`src/rtl/alu_pkg.sv`:
```
// Shared types for the handshaked ALU: opcodes, sequencer states and result flags.
package alu_pkg;

  typedef enum logic [2:0] {
    OpAdd  = 3'b000,
    OpSub  = 3'b001,
    OpAnd  = 3'b010,
    OpOr   = 3'b011,
    OpXor  = 3'b100,
    OpSlt  = 3'b101,
    OpSltu = 3'b110,
    OpMul  = 3'b111
  } alu_op_t;

  typedef enum logic [1:0] {
    StIdle = 2'b00,
    StMul  = 2'b01,
    StDone = 2'b10
  } alu_state_t;

  typedef struct packed {
    logic zero;
    logic neg;
    logic carry;
    logic overflow;
  } alu_flags_t;

endpackage

```
`src/rtl/alu_core.sv`:
```
// Combinational add/sub/logic/compare datapath; the multiply opcode yields 0 with all flags clear.
module alu_core
  import alu_pkg::*;
#(
  parameter int unsigned N = 32
) (
  input  logic [N-1:0] a,
  input  logic [N-1:0] b,
  input  alu_op_t      op,
  output logic [N-1:0] result,
  output alu_flags_t   flags
);

  logic         is_sub;
  logic [N-1:0] b_eff;
  logic [N:0]   sum;

  // Subtraction reuses the adder as a + ~b + 1.
  assign is_sub = (op == OpSub);
  assign b_eff  = is_sub ? ~b : b;
  assign sum    = {1'b0, a} + {1'b0, b_eff} + {{N{1'b0}}, is_sub};

  always_comb begin
    result = '0;
    flags  = '0;
    unique case (op)
      OpAdd, OpSub: begin
        result         = sum[N-1:0];
        flags.carry    = sum[N];
        flags.overflow = (a[N-1] == b_eff[N-1]) && (sum[N-1] != a[N-1]);
      end
      OpAnd:  result = a & b;
      OpOr:   result = a | b;
      OpXor:  result = a ^ b;
      OpSlt:  result = {{(N-1){1'b0}}, ($signed(a) < $signed(b))};
      OpSltu: result = {{(N-1){1'b0}}, (a < b)};
      OpMul:  result = '0;
    endcase
    if (op != OpMul) begin
      flags.zero = (result == '0);
      flags.neg  = result[N-1];
    end
  end

endmodule

```
`src/rtl/alu_pipe.sv`:
```
// Valid/ready ALU with registered result and flags; one op in flight, iterative shift-add multiply.
module alu_pipe
  import alu_pkg::*;
#(
  parameter int unsigned N      = 32,
  parameter bit          MUL_EN = 1'b1
) (
  input  logic         clk,
  input  logic         reset,
  input  logic         in_valid,
  output logic         in_ready,
  input  logic [N-1:0] a,
  input  logic [N-1:0] b,
  input  logic [2:0]   ctrl,
  output logic         out_valid,
  input  logic         out_ready,
  output logic [N-1:0] result,
  output logic         zero,
  output logic         neg,
  output logic         carry,
  output logic         overflow,
  output logic         busy
);

  localparam int unsigned CntW = $clog2(N) + 1;

  alu_state_t     state_q;
  logic [N-1:0]   result_q;
  alu_flags_t     flags_q;
  logic [2*N-1:0] mcand_q;
  logic [2*N-1:0] acc_q;
  logic [N-1:0]   mplier_q;
  logic [CntW-1:0] cnt_q;

  alu_op_t        op;
  logic [N-1:0]   core_result;
  alu_flags_t     core_flags;
  logic           accept;
  logic           start_mul;
  logic           last_step;
  logic [2*N-1:0] acc_next;

  assign op = alu_op_t'(ctrl);

  alu_core #(.N(N)) u_core (
    .a      (a),
    .b      (b),
    .op     (op),
    .result (core_result),
    .flags  (core_flags)
  );

  assign in_ready  = !reset && ((state_q == StIdle) || ((state_q == StDone) && out_ready));
  assign accept    = in_valid && in_ready;
  assign start_mul = MUL_EN && (op == OpMul);
  assign acc_next  = mplier_q[0] ? (acc_q + mcand_q) : acc_q;
  assign last_step = (cnt_q == CntW'(N - 1));

  assign out_valid = (state_q == StDone);
  assign busy      = (state_q == StMul);
  assign result    = result_q;
  assign zero      = flags_q.zero;
  assign neg       = flags_q.neg;
  assign carry     = flags_q.carry;
  assign overflow  = flags_q.overflow;

  always_ff @(posedge clk or posedge reset) begin
    if (reset) begin
      state_q  <= StIdle;
      result_q <= '0;
      flags_q  <= '0;
      mcand_q  <= '0;
      acc_q    <= '0;
      mplier_q <= '0;
      cnt_q    <= '0;
    end else begin
      unique case (state_q)
        StIdle, StDone: begin
          if (accept) begin
            if (start_mul) begin
              mcand_q  <= {{N{1'b0}}, a};
              mplier_q <= b;
              acc_q    <= '0;
              cnt_q    <= '0;
              state_q  <= StMul;
            end else begin
              result_q <= core_result;
              flags_q  <= core_flags;
              state_q  <= StDone;
            end
          end else if ((state_q == StDone) && out_ready) begin
            state_q <= StIdle;
          end
        end
        StMul: begin
          acc_q    <= acc_next;
          mcand_q  <= mcand_q << 1;
          mplier_q <= mplier_q >> 1;
          cnt_q    <= cnt_q + 1'b1;
          // Final step publishes the low half; any high-half bit means the product overflowed.
          if (last_step) begin
            result_q          <= acc_next[N-1:0];
            flags_q.zero      <= (acc_next[N-1:0] == '0);
            flags_q.neg       <= acc_next[N-1];
            flags_q.carry     <= 1'b0;
            flags_q.overflow  <= |acc_next[2*N-1:N];
            state_q           <= StDone;
          end
        end
        default: state_q <= StIdle;
      endcase
    end
  end

endmodule
```
`config.mk`:
```
export PLATFORM = ihp-sg13g2
export DESIGN_NAME = alu_pipe
export DESIGN_NICKNAME = d
export VERILOG_FILES = /design/src/rtl/alu_pkg.sv /design/src/rtl/alu_core.sv /design/src/rtl/alu_pipe.sv
export SDC_FILE = /design/constraint.sdc
export NUM_CORES = 1
export LEC_CHECK = 0
export BUFFER_PORTS_ARGS = -buffer_cell sg13g2_buf_2
export CAP_MARGIN = 20
export CORE_AREA = 18 18 258 309
export DETAILED_ROUTE_END_ITERATION = 16
export DIE_AREA = 0 0 276 327
export GPL_TIMING_DRIVEN = 0
export PLACE_DENSITY = 0.88
export SETUP_SLACK_MARGIN = 0.05
export SYNTH_ARGS = -nofsm -noshare
export SYNTH_HDL_FRONTEND = slang
export SYNTH_HIERARCHICAL = 1
export SYNTH_SLANG_ARGS = --single-unit
```
`constraint.sdc`:
```
create_clock -name clk -period 6.6 [get_ports clk]
set_clock_uncertainty 0.1 [all_clocks]
set_input_delay 1.32 -clock clk [delete_from_list [all_inputs] [get_ports clk]]
set_output_delay 1.32 -clock clk [all_outputs]
set_load 0.005 [all_outputs]
```
==> metrics.txt, run 1 <==
Seq cells post-synth=204; DRT iter0 DRCs=3494; boundary pin count=110; Reg clk slew, reported paths=0.02 ns; initial antenna violation count=0; Hold EP=result[15]$_DFFE_PP0P_; dpl hpwl=101 mm; RSZ-0062 raised after global routing=false; DR vias/cell=7.26; peak supply drop=4350 uV; synthesized area=41000 um^2; hold path startpoint=result[15]$_DFFE_PP0P_; R2R cell count=18; most used cell, CP=buf_2; TritonRoute pass-1 iters=5; pwr dens=174 nW/um^2; gr usage total=17.5%; Remaining DRCs=0; setup bufs post-CTS=0; total wire length=123 mm; final hold vios=0; first-pass GRT wire length=183 mm; largest net degree at the start of global routing=9; detailed-routed wire length on Metal4=24.6 mm; setup TNS=0 ns; r2r startpoint=mplier_q[0]$_DFFE_PP0P_; tap cell count=0; Leak=1710 nW; FMAX=174 MHz; CP Max Fanout=8; share of post-route cells with drive strength above 1=7.77%; critical path startpoint category=input port; # port buffers=109; root buffer selected by CTS=buf_16; Synth Area per Inst=11.8 um^2; CP Data Required Time=6.64 ns; max cap viols=0; number of cell rows=76; Syn Nets=3539; Metal2 wire length=50.6 mm; vias in the first global route=25300; Slowest-stage cell, CP=buf_1; Fillers=3640; Hold Crit Class=flop to flop; area delta synth->final=10.5%; grt ovf=0; Slew Viols, Final=0; die area=90300 um^2; n_diodes=0; DIE WIDTH=276 um; Tcrit/Tclk final=86.9%; GP Congestion=0.594; starting density of the core=59.6%; clock latency on the worst-skew pair=0.26 ns; wire per inst=32.0 um; status=complete, no violations; Cell variety after synth=37; Worst EP arrival=5.77 ns; YS warnings=4; worst hold path depth=2; flop-to-flop setup slack=2.44 ns; via count=28000; Core Area=68800 um^2; Die H=327 um; largest stage delay on the critical path=0.27 ns; CTS Buf Count=31; RR Endpoint=acc_q[43]$_DFFE_PP0P_; sequential area share after synthesis=24.4%; max-fanout violation count=0; Tmin final=5.74 ns; Worst Setup End Kind=flop; routed length on Metal3=47.2 mm; Final ANT Viol Nets=0; Post-CTS Resized=0; H-tree levels=2; Clock Tree Buf Depth=3; CTS sink cnt=204; pre-CTS setup slack=0.757 ns; # nets final=3929; post-cts hold buffer count=0; Rel. slew slack=82.3%; worst slew pin tran=0.445 ns; critical path class=input port to flop; final setup vio count=0; post-route setup slack=0.864 ns; Cells after Synth=3468; CTS tree=built
power by group:
group	internal, W	switching [W]	total, W
Combinational	0.00163	0.00262	0.00425
Sequential	0.00235	0.000126	0.00248
Clock	0.000729	0.000406	0.00114
Total	0.00471	0.00316	0.00787
cells in the mapped netlist, drive strengths merged:
cell	count	share of area (%)
xnor2	153	5.4
nor3	135	3.0
nand2	286	5.1
a21o	108	3.3
a221oi	99	3.5
mux2	39	1.7
a21oi	255	5.7
nand4	52	1.4
or2	55	1.2
and3	25	0.77
or4	17	0.60
nor4	59	1.8
nand3	151	3.3
and4	19	0.67
inv	186	2.5
xor2	58	2.1
a22oi	84	2.2
nor2	371	6.6
nor2b	51	1.1
nand3b	29	0.90
dfrbpq	204	24
nand2b	72	1.6
and2	93	2.1
o21ai	431	9.5
buf	411	8.7
or3	25	0.77
worst max path at each step:
stage / start / to / slack (ns) / cells past startpoint
final: ctrl[1] / overflow$_DFFE_PP0P_ / 0.86 / 30
after global routing: ctrl[1] / overflow$_DFFE_PP0P_ / 0.59 / 30
after CTS: ctrl[1] / overflow$_DFFE_PP0P_ / 1.01 / 30
after detailed placement: ctrl[1] / overflow$_DFFE_PP0P_ / 0.76 / 30
after global placement: reset / mcand_q[1]$_DFFE_PP0P_ / -0.008 / 2
after floorplan: reset / acc_q[0]$_DFFE_PP0P_ / 1.51 / 1
through the flow:
stage / hold slack, ns / power [W] / cells / utilization, % / area [um^2]
after CTS: 0.183 / 0.00773 / 3859 / 65.9 / 45300
after detailed placement: 0.177 / 0.00657 / 3825 / 63.7 / 43800
after floorplan: 0.168 / 0.00549 / 3468 / - / 41000
after global routing: 0.198 / 0.00827 / 3859 / 65.9 / 45300
final: 0.182 / 0.00787 / 3859 / 65.9 / 45300
after global placement: 0.173 / 0.00639 / 3577 / 61.1 / 42000
cell type report:
cell class | count | area [um^2] | share of cell area (%)
Buffer | 411 | 3560 | 7.86
Timing Repair Buffer | 357 | 2790 | 6.15
Inverter | 186 | 1020 | 2.24
Clock buffer | 33 | 1500 | 3.30
Multi-Input combinational cell | 2667 | 26500 | 58.4
Clock inverter | 1 | 10.9 | 0.0240
Sequential cell | 204 | 9990 | 22.1
layout by cell type (no fill, tap or decap), types with 6 or more instances in the layout:
cell type / synthesis / final
a21o_1: 107 / 107
a21oi_1: 249 / 249
a21oi_2: 6 / 6
a221oi_1: 99 / 99
a22oi_1: 84 / 84
and2_1: 93 / 93
and3_1: 25 / 25
and4_1: 19 / 19
buf_1: 284 / 532
buf_16: 0 / 33
buf_2: 78 / 187
buf_4: 40 / 40
buf_8: 9 / 9
dfrbpq_1: 204 / 204
inv_1: 184 / 184
mux2_1: 39 / 39
nand2_1: 284 / 284
nand2b_1: 72 / 72
nand3_1: 151 / 151
nand3b_1: 29 / 29
nand4_1: 52 / 52
nor2_1: 363 / 363
nor2_2: 8 / 8
nor2b_1: 50 / 50
nor3_1: 134 / 134
nor4_1: 50 / 50
nor4_2: 9 / 9
o21ai_1: 431 / 431
or2_1: 55 / 55
or3_1: 25 / 25
or4_1: 17 / 17
xnor2_1: 153 / 153
xor2_1: 58 / 58
critical path: cells and delay by family:
family / cells / cell delay (ns)
AO/OA/AOI/OAI: 10 / 1.48
XOR/XNOR: 1 / 0.16
buffers and inverters: 10 / 1.48
AND/OR/NAND/NOR: 9 / 1.32
sequential cells by signal (all words and copies together) (netlist names):
signal and count:
acc_q 64, carry 1, cnt_q 6, mcand_q 64, mplier_q 32, neg 1
overflow 1, result 32, state_q 2, zero 1
cells by family after synthesis:
group | share of synthesized area (%)
DFF | 24.4
xor gates and xnor gates | 7.47
AOI/OAI and AO/OA | 24.3
buffers and inverters | 11.2
muxes | 1.73
and+or+nand+nor | 31.0
per-layer routing:
| metal | track usage, % | part of all wire (%) |
|---|---|---|
| Metal5 | 0.167 | 0.67 |
| Metal2 | 42.8 | 41 |
| Metal4 | 5.91 | 20 |
| Metal3 | 23.6 | 38 |
No activity file was read; power rests on OpenSTA's default activity.
==> run 2, diff against run 1 <==
--- a/config.mk
+++ b/config.mk
@@ -7,11 +7,11 @@
 export LEC_CHECK = 0
 export BUFFER_PORTS_ARGS = -buffer_cell sg13g2_buf_2
 export CAP_MARGIN = 20
-export CORE_AREA = 18 18 258 309
+export CORE_AREA = 18 18 286 343
 export DETAILED_ROUTE_END_ITERATION = 16
-export DIE_AREA = 0 0 276 327
+export DIE_AREA = 0 0 304 361
 export GPL_TIMING_DRIVEN = 0
-export PLACE_DENSITY = 0.88
+export PLACE_DENSITY = 0.74
 export SETUP_SLACK_MARGIN = 0.05
 export SYNTH_ARGS = -nofsm -noshare
 export SYNTH_HDL_FRONTEND = slang
==> run 2 against run 1 <==
  * Largest power group unchanged
  * Power shrank 0.17%
  * Setup slack got worse by 0.15 ns
  * Non-clock buffer count decreased by 1
  * Cell area hardly changed
  * Sequential share of layout area hardly changed
  * Critical endpoint unchanged
  * First-iteration DRC count decreased by 9.8%
==> metrics.txt, run 2 (synthesis gave the netlist of run 1 again) <==
post-cts hold buffer count=0 (unchanged); wire per inst=33.2 um (was 32.0 um); Remaining DRCs=0 (unchanged); RSZ-0062 raised after global routing=false (unchanged); pre-CTS setup slack=0.599 ns (was 0.757 ns); Post-CTS Resized=0 (unchanged); peak supply drop=6500 uV (was 4350 uV); area delta synth->final=10.5% (about the same); DIE WIDTH=304 um (was 276 um); design area=45300 um^2 (about the same); Post-DP Area=43800 um^2 (about the same); Tmin final=5.89 ns (was 5.74 ns); die area=110000 um^2 (was 90300 um^2); TritonRoute pass-1 iters=5 (unchanged); Top Registers=acc_q: 64 flops, mcand_q: 64 flops (unchanged); dpl hpwl=106 mm (was 101 mm); worst hold path depth=2 (unchanged); vias in the first global route=24800 (was 25300); Final ANT Viol Nets=0 (unchanged); GP Congestion=0.557 (was 0.594); # port buffers=109 (unchanged); PnR Total Power=0.00786 W (was 0.00787 W); Hold Crit Class=flop to flop (unchanged); tap cell count=0 (unchanged); clock latency on the worst-skew pair=0.27 ns (was 0.26 ns); pwr dens=173 nW/um^2 (was 174 nW/um^2); CP Max Fanout=8 (unchanged); Tcrit/Tclk final=89.2% (was 86.9%); setup TNS=0 ns (unchanged); CP Data Required Time=6.64 ns (about the same); total wire length=128 mm (was 123 mm); n_diodes=0 (unchanged); Clock Tree Buf Depth=3 (unchanged); CTS sink cnt=204 (unchanged); boundary pin count=110 (unchanged); max cap viols=0 (unchanged); max-fanout violation count=0 (unchanged); most frequent cells in the layout=buf_1 (531), o21ai_1 (431), nor2_1 (363), nand2_1 (284), a21oi_1 (249) (was buf_1 (532), o21ai_1 (431), nor2_1 (363), nand2_1 (284), a21oi_1 (249)); R2R cell count=18 (unchanged); worst slew pin tran=0.482 ns (was 0.445 ns); share of post-route cells with drive strength above 1=7.78% (was 7.77%); Rel. slew slack=80.8% (was 82.3%); setup bufs post-CTS=0 (unchanged); Worst EP arrival=5.93 ns (was 5.77 ns); final core occ=52.7% (was 65.9%); post-route setup slack=0.712 ns (was 0.864 ns); DR vias/cell=7.16 (was 7.26); Core Area=85900 um^2 (was 68800 um^2); final hold vios=0 (unchanged); via count=27600 (was 28000); grt ovf=0 (unchanged); most used cell, CP=buf_2 (unchanged); root buffer selected by CTS=buf_16 (unchanged); CTS tree=built (unchanged); Reg clk slew, reported paths=0.03 ns (was 0.02 ns); first-pass GRT wire length=186 mm (was 183 mm); number of cell rows=85 (was 76); # nets final=3928 (was 3929); Leak=2730 nW (was 1710 nW); Worst Setup End Kind=flop (unchanged); Slew Viols, Final=0 (unchanged); critical path startpoint category=input port (unchanged); status=complete, no violations (unchanged); starting density of the core=47.8% (was 59.6%); Slowest-stage cell, CP=nand4_1 (was buf_1); initial antenna violation count=1 (was 0); FMAX=170 MHz (was 174 MHz); CTS Buf Count=31 (unchanged); DRT iter0 DRCs=3153 (was 3494); largest net degree at the start of global routing=9 (unchanged); final setup vio count=0 (unchanged); critical path class=input port to flop (unchanged); H-tree levels=2 (unchanged); largest stage delay on the critical path=0.30 ns (was 0.27 ns); gr usage total=14.7% (was 17.5%); Die H=361 um (was 327 um); commonest non-fill, non-tap cell in the layout=buf_1 (unchanged)
==> run 2: cell types whose count changed in the layout (fill, tap and decap cells not counted), sizes merged <==
cell,before,now
buf,801,800
==> run 2: stage by stage <==
step                      instances  hold slack [ns]
after CTS                      3858            0.185
after global routing           3858            0.202
after floorplan                3468            0.168
after detailed placement       3824            0.175
after global placement         3577            0.174
final                          3858            0.182
==> run 2: cell type report <==
type	count	area [um^2]
Buffer	411	3560
Inverter	186	1020
Fill cell	5212	40600
Clock inverter	1	10.9
Sequential cell	204	9990
Multi-Input combinational cell	2667	26500
Clock buffer	33	1500
Timing Repair Buffer	356	2780
==> run 2: per-layer routing <==
| metal | track usage (%) | wire length, um | vias to the layer above |
|---|---|---|---|
| Metal5 | 0.0681 | 468 | - |
| Metal4 | 2.53 | 19500 | 50 |
| Metal3 | 21.4 | 52000 | 1958 |
| Metal2 | 36.8 | 56100 | 12800 |
| Metal1 | - | - | 12900 |
==> run 2: path summary, 6_finish.rpt <==
check                           slack [ns]                     from                       to
worst max register to register        2.30  mplier_q[0]$_DFFE_PP0P_    acc_q[49]$_DFFE_PP0P_
max in group asynchronous             4.18                    reset    acc_q[37]$_DFFE_PP0P_
worst min register to register        0.18   result[31]$_DFFE_PP0P_   result[31]$_DFFE_PP0P_
worst max-delay path                  0.71                  ctrl[1]     overflow$_DFFE_PP0P_
worst min-delay path                  0.18   result[31]$_DFFE_PP0P_   result[31]$_DFFE_PP0P_
min in group asynchronous             1.51                    reset  mcand_q[49]$_DFFE_PP0P_
==> run 2: critical path: cells and delay by family <==
family | cells | cell delay, ns
xor gates and xnor gates | 1 | 0.16
and+or+nand+nor | 9 | 1.40
buffers and inverters | 10 | 1.51
AOI/OAI and AO/OA | 10 | 1.53
==> run 2: where the power goes <==
group	internal, W	switching (W)
Sequential	0.00235	0.000121
Clock	0.000729	0.000410
Combinational	0.00163	0.00261
Total	0.00471	0.00314
==> run 3, diff against run 2 <==
--- a/config.mk
+++ b/config.mk
@@ -8,10 +8,12 @@
 export BUFFER_PORTS_ARGS = -buffer_cell sg13g2_buf_2
 export CAP_MARGIN = 20
 export CORE_AREA = 18 18 286 343
+export CTS_BUF_LIST = sg13g2_buf_8 sg13g2_buf_16
 export DETAILED_ROUTE_END_ITERATION = 16
 export DIE_AREA = 0 0 304 361
 export GPL_TIMING_DRIVEN = 0
-export PLACE_DENSITY = 0.74
+export PLACE_DENSITY = 0.77
+export REMOVE_ABC_BUFFERS = 1
 export SETUP_SLACK_MARGIN = 0.05
 export SYNTH_ARGS = -nofsm -noshare
 export SYNTH_HDL_FRONTEND = slang
==> constraint.sdc (replaced) <==
create_clock -name clk -period 5 [get_ports clk]
set_clock_uncertainty 0.1 [all_clocks]
set_input_delay 1 -clock clk [delete_from_list [all_inputs] [get_ports clk]]
set_output_delay 1 -clock clk [all_outputs]
set_load 0.005 [all_outputs]
==> run 3 against run 2 <==
  * Critical path depth down 6
  * Critical endpoint is now zero$_DFFE_PP0P_
  * Power up 25%
  * Routed wire length shrank 15%
  * Clock-buffer cell count unchanged
==> metrics.txt, run 3 (synthesis gave the netlist of run 1 again) <==
die area=110000 um^2 (unchanged); # nets final=3730 (was 3928); critical path startpoint category=input port (unchanged); Worst EP arrival=4.99 ns (was 5.93 ns); max-fanout violation count=0 (unchanged); Final ANT Viol Nets=0 (unchanged); grt ovf=0 (unchanged); GP Congestion=0.515 (was 0.557); CTS sink cnt=204 (unchanged); gr busiest metal=Metal2 (unchanged); Remaining DRCs=0 (unchanged); Placed Cells=3537 (was 3824); max cap viols=0 (unchanged); status=complete, no violations (unchanged); commonest non-fill, non-tap cell in the layout=o21ai_1 (was buf_1); DRT iter0 DRCs=2755 (was 3153); GRT Metal3 Usage=17.6% (was 21.4%); final core occ=51.2% (was 52.7%); final hold vios=0 (unchanged); Tmin final=4.95 ns; worst slew pin tran=0.500 ns (was 0.482 ns); Buf/Inv on CP=5 (was 10); area delta synth->final=7.28% (was 10.5%); total wire length=109 mm (was 128 mm); Slew Viols, Final=0 (unchanged); FMAX=202 MHz; boundary pin count=110 (unchanged); critical path class=input port to flop (unchanged); Tcrit/Tclk final=99.1%; initial antenna violation count=0 (was 1); PnR Total Power=0.00981 W (was 0.00786 W); via count=26600 (was 27600); CTS tree=built (unchanged); largest net degree at the start of global routing=9 (unchanged); Die H=361 um (unchanged); share of post-route cells with drive strength above 1=7.05% (was 7.78%); GRT Metal4 Usage=1.35% (was 2.53%); pwr dens=223 nW/um^2 (was 173 nW/um^2); # port buffers=109 (unchanged); Slowest-stage cell, CP=nand4_1 (unchanged); Clock Tree Buf Depth=3 (unchanged); Metal2 usage=31.9% (was 36.8%); Worst Setup End Kind=flop (unchanged); DIE WIDTH=304 um (unchanged); Top Registers=acc_q: 64 flops, mcand_q: 64 flops (unchanged); wire per inst=29.9 um (was 33.2 um); gr usage total=12.3% (was 14.7%); Top Family by Delay on Critical Path=simple AND/OR/NAND/NOR gates (was compound AO/OA/AOI/OAI gates); crit path cell chain=buf_4 -> buf_2 -> buf_2 -> nor2_2 -> buf_1 -> a221oi_1 -> a21o_1 -> a221oi_1 -> buf_2 -> nand3_1 -> a22oi_1 -> nand3_1 -> mux2_1 -> a221oi_1 -> nand4_1 -> nor4_2 -> nand4_1 -> nor4_2 -> and4_1 -> and4_1 -> and4_1 -> nand2_2 -> o21ai_1 -> mux2_1; tap cell count=0 (unchanged); number of cell rows=85 (unchanged); fin cells=3660 (was 3858); TritonRoute pass-1 iters=5 (unchanged); CP Data Required Time=5.03 ns (was 6.64 ns); worst hold slack=0.181 ns (was 0.182 ns); clock latency on the worst-skew pair=0.26 ns (was 0.27 ns); most frequent cells in the layout=o21ai_1 (431), buf_1 (402), nor2_1 (362), nand2_1 (281), a21oi_1 (240) (was buf_1 (531), o21ai_1 (431), nor2_1 (363), nand2_1 (284), a21oi_1 (249)); H-tree levels=2 (unchanged); final setup vio count=0 (unchanged); peak supply drop=8980 uV (was 6500 uV); Fillers=5108 (was 5212); DR vias/cell=7.27 (was 7.16); Rel. slew slack=80.0% (was 80.8%); Hold Crit Class=flop to flop (unchanged); root buffer selected by CTS=buf_16 (unchanged); first-pass GRT wire length=163 mm (was 186 mm); CP Max Fanout=8 (unchanged); n_diodes=0 (unchanged); Leak=2830 nW (was 2730 nW); CTS Buf Count=31 (unchanged); Core Area=85900 um^2 (unchanged); largest stage delay on the critical path=0.33 ns (was 0.30 ns); Reg clk slew, reported paths=0.03 ns (about the same); starting density of the core=47.8% (unchanged); vias in the first global route=23800 (was 24800); dpl hpwl=86.1 mm (was 106 mm); setup TNS=0 ns (unchanged)
==> run 3: cell types whose count changed in the layout (fill, tap and decap cells not counted), moves of 3 or more <==
cell / before / now
buf_1: 531 / 402
buf_4: 40 / 8
buf_8: 9 / 15
nand2_2: 2 / 5
a21oi_1: 249 / 240
nor4_1: 50 / 43
nor4_2: 9 / 16
a21oi_2: 6 / 15
buf_16: 33 / 38
buf_2: 187 / 139
nand2_1: 284 / 281
==> run 3: where the power goes <==
group,switching (W),total (W),internal (W)
clock network,0.000517,0.00148,0.000962
logic,0.00288,0.00472,0.00185
registers,0.000496,0.00361,0.00311
==> run 3: area by class of cell <==
cell class / instances / area [um^2] / share of cell area, %
Inverter: 186 / 1020 / 2.31
Clock inverter: 1 / 10.9 / 0.0247
Timing Repair Buffer: 569 / 4880 / 11.1
Clock buffer: 33 / 1500 / 3.40
Sequential cell: 204 / 9990 / 22.7
Multi-Input combinational cell: 2667 / 26600 / 60.5
==> run 3: path summary, 6_finish.rpt <==
check	start	endpoint	slack (ns)	depth (start not counted)
worst max-delay path	ctrl[1]	zero$_DFFE_PP0P_	0.05	24
worst min-delay path	result[6]$_DFFE_PP0P_	result[6]$_DFFE_PP0P_	0.18	2
max in group asynchronous	reset	mcand_q[4]$_DFFE_PP0P_	2.67	7
worst min register to register	result[6]$_DFFE_PP0P_	result[6]$_DFFE_PP0P_	0.18	2
min in group asynchronous	reset	acc_q[33]$_DFFE_PP0P_	1.29	4
worst max register to register	state_q[1]$_DFFE_PP0P_	overflow$_DFFE_PP0P_	0.59	22
==> run 3: what timing repair did <==
action | CTS | global route
pin swaps | 29 | 53
resized for setup | 53 | 70
setup buffers | 51 | 44
hold buffers | 0 | 0
setup endpoints to repair | 24 | 7
==> run 3: stage by stage <==
step,area [um^2],setup WS (ns)
floorplan,37500,-3.32
global placement,38500,-8.50
detailed placement,41100,-2.23
CTS,43200,-0.107
global route,44000,-0.00937
finish,44000,0.0473
==> run 3: layer usage <==
metal	routed length (um)	vias up
Metal1	-	12500
Metal2	50200	12300
Metal3	44200	1834
Metal4	14800	44
Metal5	257	-
==> run 3: tightest hold or removal path: stages (launching register included) <==
cell and delay [ns]:
dfrbpq_1 0.17, nand2_1 0.04, o21ai_1 0.04
